`config.mk`:
```
export PLATFORM = ihp-sg13g2
export DESIGN_NAME = fpu_issue_ctrl_flat
export DESIGN_NICKNAME = d
export VERILOG_FILES = /design/src/rtl/fpu_issue_ctrl_if.sv /design/src/rtl/fpu_issue_ctrl.sv /design/src/flat_wrapper.sv
export SDC_FILE = /design/constraint.sdc
export NUM_CORES = 1
export LEC_CHECK = 0
export BUFFER_PORTS_ARGS = -buffer_cell sg13g2_buf_4
export CAP_MARGIN = 30
export CORE_ASPECT_RATIO = 1.4
export CORE_MARGIN = 20
export CORE_UTILIZATION = 53
export DETAILED_ROUTE_END_ITERATION = 7
export PLACE_DENSITY = 0.87
export RECOVER_POWER = 50
export SLEW_MARGIN = 0
export SYNTH_ARGS = -nofsm -noshare
export SYNTH_HDL_FRONTEND = slang
export SYNTH_SLANG_ARGS = --single-unit
```
`constraint.sdc`:
```
create_clock -name in_Clk -period 7 [get_ports in_Clk]
set_input_delay 0.7 -clock in_Clk [delete_from_list [all_inputs] [get_ports in_Clk]]
set_output_delay 0.7 -clock in_Clk [all_outputs]
set_load 0.02 [all_outputs]
```
`src/rtl/fpu_issue_ctrl_if.sv`:
```
// Request, FPU-drive and writeback signals of the FP issue controller.
// The controller uses the slave view; the decode/FPU/regfile side uses master.
interface fpu_issue_ctrl_if #(
  parameter int RD_W = 5
);
  logic            in_valid;
  logic            out_ready;
  logic [3:0]      in_op;
  logic [1:0]      in_fmt;
  logic            in_addsub_ctrl;
  logic [2:0]      in_ctrl;
  logic [31:0]     in_rs1;
  logic [31:0]     in_rs2;
  logic [RD_W-1:0] in_rd;

  logic [3:0]      out_fpu_op;
  logic [1:0]      out_fpu_fmt;
  logic            out_fpu_addsub;
  logic [2:0]      out_fpu_ctrl;
  logic [31:0]     out_fpu_rs1;
  logic [31:0]     out_fpu_rs2;
  logic            out_fpu_start;
  logic            in_fpu_stall;
  logic [63:0]     in_fpu_data;

  logic            out_wb_valid;
  logic            in_wb_ready;
  logic [63:0]     out_wb_data;
  logic [RD_W-1:0] out_wb_rd;
  logic            out_wb_to_int;
  logic            out_wb_err;

  modport slave (
    input  in_valid, in_op, in_fmt, in_addsub_ctrl, in_ctrl, in_rs1, in_rs2, in_rd,
           in_fpu_stall, in_fpu_data, in_wb_ready,
    output out_ready, out_fpu_op, out_fpu_fmt, out_fpu_addsub, out_fpu_ctrl,
           out_fpu_rs1, out_fpu_rs2, out_fpu_start,
           out_wb_valid, out_wb_data, out_wb_rd, out_wb_to_int, out_wb_err
  );

  modport master (
    output in_valid, in_op, in_fmt, in_addsub_ctrl, in_ctrl, in_rs1, in_rs2, in_rd,
           in_fpu_stall, in_fpu_data, in_wb_ready,
    input  out_ready, out_fpu_op, out_fpu_fmt, out_fpu_addsub, out_fpu_ctrl,
           out_fpu_rs1, out_fpu_rs2, out_fpu_start,
           out_wb_valid, out_wb_data, out_wb_rd, out_wb_to_int, out_wb_err
  );
endinterface

```
`src/rtl/fpu_issue_ctrl.sv`:
```
// FP issue controller: accepts one decoded op, drives the FPU, sequences the
// divider start/stall protocol and holds the result on a writeback port.
module fpu_issue_ctrl #(
  parameter int DIV_TIMEOUT = 64,
  parameter int RD_W        = 5
) (
  input  logic              in_Clk,
  input  logic              in_Rst,
  fpu_issue_ctrl_if.slave   bus
);

  localparam int CNT_W = $clog2(DIV_TIMEOUT + 1);
  localparam logic [3:0] OP_DIV = 4'b0010;

  typedef enum logic [2:0] {IDLE, EXEC, DIV_START, DIV_WAIT, WB} state_e;

  state_e          state_q;
  logic [CNT_W-1:0] cnt_q, cnt_d;
  logic            ready_q;
  logic [3:0]      op_q;
  logic [1:0]      fmt_q;
  logic            addsub_q;
  logic [2:0]      ctrl_q;
  logic [31:0]     rs1_q, rs2_q;
  logic            start_q;
  logic            wb_valid_q;
  logic [63:0]     wb_data_q;
  logic [RD_W-1:0] wb_rd_q;
  logic            wb_to_int_q;
  logic            wb_err_q;

  function automatic logic is_illegal(input logic [3:0] op);
    return (op == 4'b1000) || (op >= 4'b1010);
  endfunction

  function automatic logic is_int_dest(input logic [3:0] op);
    return op inside {4'b0100, 4'b0110, 4'b0111, 4'b1001};
  endfunction

  // Saturating wait counter: holds at DIV_TIMEOUT instead of wrapping.
  // NOTE: combinational blocks use blocking '=' and assign every output up front,
  // so no latch can be inferred; clocked state below uses '<=' only.
  always_comb begin
    cnt_d = cnt_q;
    if (cnt_q != CNT_W'(DIV_TIMEOUT)) cnt_d = cnt_q + 1'b1;
  end

  // NOTE: async reset clears start/valid immediately, so an in-flight op is dropped
  // without a writeback and the divider start pulse cannot outlive the reset.
  always_ff @(posedge in_Clk or posedge in_Rst) begin
    if (in_Rst) begin
      state_q     <= IDLE;
      cnt_q       <= '0;
      ready_q     <= 1'b1;
      op_q        <= '0;
      fmt_q       <= '0;
      addsub_q    <= 1'b0;
      ctrl_q      <= '0;
      rs1_q       <= '0;
      rs2_q       <= '0;
      start_q     <= 1'b0;
      wb_valid_q  <= 1'b0;
      wb_data_q   <= '0;
      wb_rd_q     <= '0;
      wb_to_int_q <= 1'b0;
      wb_err_q    <= 1'b0;
    end else begin
      start_q <= 1'b0;
      case (state_q)
        IDLE: begin
          if (bus.in_valid) begin
            op_q        <= bus.in_op;
            fmt_q       <= bus.in_fmt;
            addsub_q    <= bus.in_addsub_ctrl;
            ctrl_q      <= bus.in_ctrl;
            rs1_q       <= bus.in_rs1;
            rs2_q       <= bus.in_rs2;
            wb_rd_q     <= bus.in_rd;
            wb_to_int_q <= is_int_dest(bus.in_op);
            ready_q     <= 1'b0;
            if (bus.in_op == OP_DIV) begin
              start_q <= 1'b1;
              state_q <= DIV_START;
            end else begin
              state_q <= EXEC;
            end
          end
        end
        EXEC: begin
          wb_data_q  <= is_illegal(op_q) ? 64'd0 : bus.in_fpu_data;
          wb_err_q   <= is_illegal(op_q);
          wb_valid_q <= 1'b1;
          state_q    <= WB;
        end
        DIV_START: begin
          cnt_q   <= '0;
          state_q <= DIV_WAIT;
        end
        DIV_WAIT: begin
          // Stall is not trusted in the first wait cycle while the divider latches start.
          if (cnt_q != '0 && !bus.in_fpu_stall) begin
            wb_data_q  <= bus.in_fpu_data;
            wb_err_q   <= 1'b0;
            wb_valid_q <= 1'b1;
            state_q    <= WB;
          end else if (cnt_q == CNT_W'(DIV_TIMEOUT - 1)) begin
            cnt_q      <= cnt_d;
            wb_data_q  <= 64'd0;
            wb_err_q   <= 1'b1;
            wb_valid_q <= 1'b1;
            state_q    <= WB;
          end else begin
            cnt_q <= cnt_d;
          end
        end
        WB: begin
          if (bus.in_wb_ready) begin
            wb_valid_q <= 1'b0;
            ready_q    <= 1'b1;
            state_q    <= IDLE;
          end
        end
        default: state_q <= IDLE;
      endcase
    end
  end

  assign bus.out_ready      = ready_q;
  assign bus.out_fpu_op     = op_q;
  assign bus.out_fpu_fmt    = fmt_q;
  assign bus.out_fpu_addsub = addsub_q;
  assign bus.out_fpu_ctrl   = ctrl_q;
  assign bus.out_fpu_rs1    = rs1_q;
  assign bus.out_fpu_rs2    = rs2_q;
  assign bus.out_fpu_start  = start_q;
  assign bus.out_wb_valid   = wb_valid_q;
  assign bus.out_wb_data    = wb_data_q;
  assign bus.out_wb_rd      = wb_rd_q;
  assign bus.out_wb_to_int  = wb_to_int_q;
  assign bus.out_wb_err     = wb_err_q;

endmodule
```
`src/flat_wrapper.sv`:
```
// flat-port wrapper written by rule: the top's interface ports become plain ports
module fpu_issue_ctrl_flat 
#(
  parameter int DIV_TIMEOUT = 64,
  parameter int RD_W        = 5
)
  (in_Clk, in_Rst, bus_in_valid, bus_in_op, bus_in_fmt, bus_in_addsub_ctrl, bus_in_ctrl, bus_in_rs1, bus_in_rs2, bus_in_rd, bus_in_fpu_stall, bus_in_fpu_data, bus_in_wb_ready, bus_out_ready, bus_out_fpu_op, bus_out_fpu_fmt, bus_out_fpu_addsub, bus_out_fpu_ctrl, bus_out_fpu_rs1, bus_out_fpu_rs2, bus_out_fpu_start, bus_out_wb_valid, bus_out_wb_data, bus_out_wb_rd, bus_out_wb_to_int, bus_out_wb_err);
  fpu_issue_ctrl_if #(.RD_W(RD_W)) bus_i ();
  input  logic in_Clk;
  input  logic in_Rst;
  input wire logic [$bits(bus_i.in_valid)-1:0] bus_in_valid;
  input wire logic [$bits(bus_i.in_op)-1:0] bus_in_op;
  input wire logic [$bits(bus_i.in_fmt)-1:0] bus_in_fmt;
  input wire logic [$bits(bus_i.in_addsub_ctrl)-1:0] bus_in_addsub_ctrl;
  input wire logic [$bits(bus_i.in_ctrl)-1:0] bus_in_ctrl;
  input wire logic [$bits(bus_i.in_rs1)-1:0] bus_in_rs1;
  input wire logic [$bits(bus_i.in_rs2)-1:0] bus_in_rs2;
  input wire logic [$bits(bus_i.in_rd)-1:0] bus_in_rd;
  input wire logic [$bits(bus_i.in_fpu_stall)-1:0] bus_in_fpu_stall;
  input wire logic [$bits(bus_i.in_fpu_data)-1:0] bus_in_fpu_data;
  input wire logic [$bits(bus_i.in_wb_ready)-1:0] bus_in_wb_ready;
  output wire logic [$bits(bus_i.out_ready)-1:0] bus_out_ready;
  output wire logic [$bits(bus_i.out_fpu_op)-1:0] bus_out_fpu_op;
  output wire logic [$bits(bus_i.out_fpu_fmt)-1:0] bus_out_fpu_fmt;
  output wire logic [$bits(bus_i.out_fpu_addsub)-1:0] bus_out_fpu_addsub;
  output wire logic [$bits(bus_i.out_fpu_ctrl)-1:0] bus_out_fpu_ctrl;
  output wire logic [$bits(bus_i.out_fpu_rs1)-1:0] bus_out_fpu_rs1;
  output wire logic [$bits(bus_i.out_fpu_rs2)-1:0] bus_out_fpu_rs2;
  output wire logic [$bits(bus_i.out_fpu_start)-1:0] bus_out_fpu_start;
  output wire logic [$bits(bus_i.out_wb_valid)-1:0] bus_out_wb_valid;
  output wire logic [$bits(bus_i.out_wb_data)-1:0] bus_out_wb_data;
  output wire logic [$bits(bus_i.out_wb_rd)-1:0] bus_out_wb_rd;
  output wire logic [$bits(bus_i.out_wb_to_int)-1:0] bus_out_wb_to_int;
  output wire logic [$bits(bus_i.out_wb_err)-1:0] bus_out_wb_err;
  assign bus_i.in_valid = bus_in_valid;
  assign bus_i.in_op = bus_in_op;
  assign bus_i.in_fmt = bus_in_fmt;
  assign bus_i.in_addsub_ctrl = bus_in_addsub_ctrl;
  assign bus_i.in_ctrl = bus_in_ctrl;
  assign bus_i.in_rs1 = bus_in_rs1;
  assign bus_i.in_rs2 = bus_in_rs2;
  assign bus_i.in_rd = bus_in_rd;
  assign bus_i.in_fpu_stall = bus_in_fpu_stall;
  assign bus_i.in_fpu_data = bus_in_fpu_data;
  assign bus_i.in_wb_ready = bus_in_wb_ready;
  assign bus_out_ready = bus_i.out_ready;
  assign bus_out_fpu_op = bus_i.out_fpu_op;
  assign bus_out_fpu_fmt = bus_i.out_fpu_fmt;
  assign bus_out_fpu_addsub = bus_i.out_fpu_addsub;
  assign bus_out_fpu_ctrl = bus_i.out_fpu_ctrl;
  assign bus_out_fpu_rs1 = bus_i.out_fpu_rs1;
  assign bus_out_fpu_rs2 = bus_i.out_fpu_rs2;
  assign bus_out_fpu_start = bus_i.out_fpu_start;
  assign bus_out_wb_valid = bus_i.out_wb_valid;
  assign bus_out_wb_data = bus_i.out_wb_data;
  assign bus_out_wb_rd = bus_i.out_wb_rd;
  assign bus_out_wb_to_int = bus_i.out_wb_to_int;
  assign bus_out_wb_err = bus_i.out_wb_err;
  fpu_issue_ctrl #(.DIV_TIMEOUT(DIV_TIMEOUT), .RD_W(RD_W)) u_core (.in_Clk(in_Clk), .in_Rst(in_Rst), .bus(bus_i));
endmodule
```
* After elaboration in Yosys (flattened, before gate mapping)
Index checks and enable logic that the tools add are counted.
Cells by class: add/subtract/negate cells 1, order comparisons 1, equality and inequality tests 17, multiplexer cells 25, reduce and logical (&&, ||, !) cells 16
Operators with widths (number):
- 64-bit 2-to-1 mux | 3
- 64-bit case mux with 2 select lines | 1
- 3-bit case mux with 5 select lines | 1
- 7-bit 2-to-1 mux | 2
- 7-bit case mux with 2 select lines | 1
- 4-bit by 3-bit equality test with 1-bit output (second input constant) | 3
- 3-bit 2-to-1 mux | 4
- 3-bit AND reduction | 4
- 1-bit 2-to-1 mux | 9
- 4-bit equality test (second input constant) | 2
- 7-bit by 1-bit adder with 7-bit output (second input constant) | 1
- 7-bit by 6-bit equality test with 1-bit output (second input constant) | 1
- 7-bit != test (second input constant) | 1
- 7-bit nonzero test | 1
- 3-bit by 2-bit equality test with 1-bit output (second input constant) | 2
- 2-bit != test (second input constant) | 3
- 2-bit nonzero test | 3
- 4-bit by 2-bit equality test with 1-bit output (second input constant) | 1
- 4-bit >= comparator (second input constant) | 1
- 1-bit case mux with 2 select lines | 2
- 2-bit AND reduction | 2
- 4-bit nonzero test | 1
- 3-bit by 1-bit equality test with 1-bit output (second input constant) | 1
- 3-bit equality test (second input constant) | 1
- 9 further kinds | 9
Word-level totals: register bits 158, bits of input ports 148, output and inout port bits 148, word-level logic and storage cells 75

* Longest topological paths before layout
word-level depth 4, depth in mapped cells 9, gate-level depth less buffers 5

* Least setup slack after synthesis
OpenSTA, ideal clock, no wires.
path type input to register, start point input port bus_in_fpu_stall, end point register u_core.wb_data_q[0] (netlist: u_core.bus.out_wb_data[0]), setup time 116 ps, arrival 1274 ps, required time 6884 ps, slack 5609 ps, cell stages on the path 7, buffers on the path 3, path through a21oi_2 mux2_1 and2_1 buf_4 buf_16 buf_8 a21o_1
Between the ends: word-level cells in the longest chain between the ends 4, elaborated cells on any way between the ends 6, those cells by class 1 x eq/ne; 2 x mux; 3 x reduce/logical
RTL lines:
- start, declared | RTL line flat_wrapper.sv:19 | input wire logic [$bits(bus_i.in_fpu_stall)-1:0] bus_in_fpu_stall;
- 1-bit zero test * | RTL line fpu_issue_ctrl.sv:101 | if (cnt_q != '0 && !bus.in_fpu_stall) begin
- 1-bit logical AND * | RTL line fpu_issue_ctrl.sv:101
- 64-bit 2-to-1 mux / 3-bit by 1-bit != test with 1-bit output (equally long branches)
- 64-bit case mux with 2 select lines / 2-bit AND reduction (equally long branches)
- end signal, assigned | RTL line fpu_issue_ctrl.sv:90 | wb_data_q <= is_illegal(op_q) ? 64'd0 : bus.in_fpu_data;
- end signal, assigned | RTL line fpu_issue_ctrl.sv:102 | wb_data_q <= bus.in_fpu_data;
- end, declared | RTL line fpu_issue_ctrl.sv:27 | logic [63:0] wb_data_q;
Mark *: on every way between the ends. The rest lies on a longest branch, timed or not. A chain may end at the register's enable or synchronous reset.

==> impl_metrics.tcl <==
set metrics [dict create \
    drc 0 \
    drtAntennaViolNets 0 \
    areaGrowthSynthToFinish_pct 39.7 \
    worstHoldPathType "reg -> reg" \
    clockRootBuffer "buf_8" \
    cap_viol_max_count 0 \
    drive_above_1_share_pct 28.7 \
    worstSetupEndpointType "asynchronous set/reset pin" \
    grt_pass1_vias 5350 \
    fin_skew_ns 0.0131 \
    htreeDepth 5 \
    cts_setup_buffers 0 \
    fin_ws_ns 4.95 \
    diodes 0 \
    synth_comb_area_leader "multiplexers" \
    leakage_nw 501 \
    hold_violations 0 \
    gp_congestion 0.610 \
    die_x_um 168 \
    synth_cell_types 28 \
    drv_slew 0 \
    wl_per_cell_um 36.0 \
    ctsHoldBuffers 0 \
    post_cts_resized 0 \
    final_nets 1004 \
    initial_core_util_pct 54.6 \
    synth_nets 633 \
    setup_viol 0 \
    layout_commonest_cell "buf_4" \
    fp.dieArea_mm2 0.0366 \
    grt_antenna_before_repair 0 \
    path_max_fanout 8 \
    drt_iter0_drc 253 \
    grt_max_degree 17 \
    muxShareOfSynthArea_pct 11.9 \
    pre_cts_ws_ns 4.77 \
    io_buffer_count 295 \
    cts_tree "done" \
    yosysSeqAreaShare_pct 64.1 \
    ys_ff_latch 158 \
    clock-sinks 158 \
    worstPathRequired_ns 7.18 \
    rsz0062_at_grt "false" \
    drt_pre_antenna_iters 4 \
    synthesis.instances 485 \
    drv_fanout 1 \
    synth_compound_area_share_pct 9.58 \
    slew_headroom_pct 85.8 \
    syn-cell-area_mm2 0.0121 \
    max_freq_ghz 0.488 \
    io_pins 296 \
    synth_simple_gate_area_share_pct 8.22 \
    final_cell_mix "buf_4, dfrbpq_1, buf_1, mux2_1, a21o_1" \
    routed_wl_um 30800 \
    coreArea_mm2 0.0221 \
    clk_latency_ns 0.37 \
    peakVddDrop_mv 10.2 \
    grt_pass1_wl_um 44900 \
    timing.final.crit_share_pct 29.3 \
    cts_max_path_buffers 3 \
    cellPowerDensity_mw_per_mm2 242 \
    violations "fanout limit" \
    arrival_ns 2.23 \
    startpoint_type "input pin" \
    worstSetupPathType "in -> async" \
    synth-xor-area-share_pct 0 \
    std_cell_rows 46 \
    crit_start "in_Rst" \
    tap_cells 0 \
    viasPerCell 5.97 \
    hpwl_um 24500 \
    yosys_warnings 1 \
    die_h_um 219 \
    r2r-start "u_core.cnt_q[1]" \
    vias 5111 \
    grt_util_all_layers_pct 11.3 \
    status "finished, violations left" \
    grt-ovfl-total 0 \
    avgSynthCellArea_um2 24.9 \
    min_period_ns 2.05 \
    fin_setup_tns_ns 0 \
    path_clk_slew_ns 0.02 \
    cts_made_buffers 49 \
    holdCritStartpoint "u_core.bus.out_wb_err" \
    max_slew.worst_pin.slew_ns 0.356 \
]
==> through the flow <==
stage | hold slack (ns) | instances | utilization [%] | total power [mW] | cell area (um2)
2_1_floorplan | 0.261 | 485 | - | 2.70 | 12100
3_3_place_gp | 0.280 | 805 | 72.7 | 3.22 | 16100
3_5_place_dp | 0.297 | 805 | 72.7 | 3.27 | 16100
4_1_cts | 0.304 | 856 | 79.5 | 4.26 | 17600
5_1_grt | 0.316 | 856 | 76.2 | 4.25 | 16900
6_report | 0.295 | 856 | 76.2 | 4.09 | 16900
==> state kept, by name, indices dropped and copies added, names as in the netlist, 2 cells and up <==
name / flops
u_core.bus.out_fpu_ctrl: 3
u_core.bus.out_fpu_fmt: 2
u_core.bus.out_fpu_op: 4
u_core.bus.out_fpu_rs1: 32
u_core.bus.out_fpu_rs2: 32
u_core.bus.out_wb_data: 64
u_core.bus.out_wb_rd: 5
u_core.cnt_q: 7
u_core.state_q: 3
==> cells in the mapped netlist <==
cell,count,area [um2]
buf_4,3,43.5
buf_2,8,72.6
nor3_1,5,45.4
nand3b_1,3,38.1
nor2b_1,3,27.2
a22oi_1,1,10.8
and4_2,1,16.3
inv_1,10,54.4
a21oi_2,1,14.5
and2_1,68,617
buf_8,12,283
mux2_1,79,1430
and4_1,1,14.5
or2_2,1,10.9
o21ai_1,18,163
nand4_1,2,21.8
nor2_1,6,43.5
nor4_2,1,21.8
dfrbpq_1,158,7740
a21oi_1,10,90.7
a21o_1,69,876
buf_1,3,21.8
buf_16,6,272
nor2b_2,1,12.7
nand2b_1,4,36.3
nand2_1,8,58.1
nand3_1,2,18.1
nor4_1,1,10.9
==> cells by family after synthesis <==
| group | count (synthesis) |
|---|---|
| flops | 158 |
| simple gates | 107 |
| compound gates | 99 |
| buf+inv | 42 |
| mux | 79 |
==> metal layers <==
metal	wire length (um)	up-vias	global-route usage [%]
Metal1	-	2546	-
Metal2	18600	2419	33.4
Metal3	11100	144	13.8
Metal4	1110	2	0.310
Metal5	1	-	0
==> layout make-up <==
| cell class | count | area [um2] |
|---|---|---|
| repair buffers | 352 | 3980 |
| clock inverters | 2 | 10.9 |
| clock buffers | 49 | 1500 |
| multi-input cells | 285 | 3570 |
| flip-flops and latches | 158 | 7740 |
| inverters | 10 | 54.4 |
| fillers | 849 | 5260 |
==> final timing paths <==
check	slack, ns	end	cells past startpoint
worst min-delay path	0.30	u_core.bus.out_wb_err	2
min in group asynchronous	0.77	u_core.bus.out_fpu_rs1[23]	2
max in group in_Clk	4.96	u_core.bus.out_wb_data[21]	9
worst min register to register	0.30	u_core.bus.out_wb_err	2
worst max register to register	4.96	u_core.bus.out_wb_data[21]	9
worst max-delay path	4.95	u_core.bus.out_wb_data[49]	7
==> report_power, final <==
part           internal [mW]  switching, mW  total [mW]
Combinational          0.558          0.601        1.16
Sequential              1.79          0.167        1.95
Clock                  0.677          0.295       0.972
==> worst max-delay path: stages <==
cell and delay (ns):
dlygate4sd2_1 0.19, inv_1 0.11, buf_1 0.23, buf_1 0.25
buf_1 0.24, buf_1 0.25, buf_1 0.25
Power figures use the tool's default switching activity.
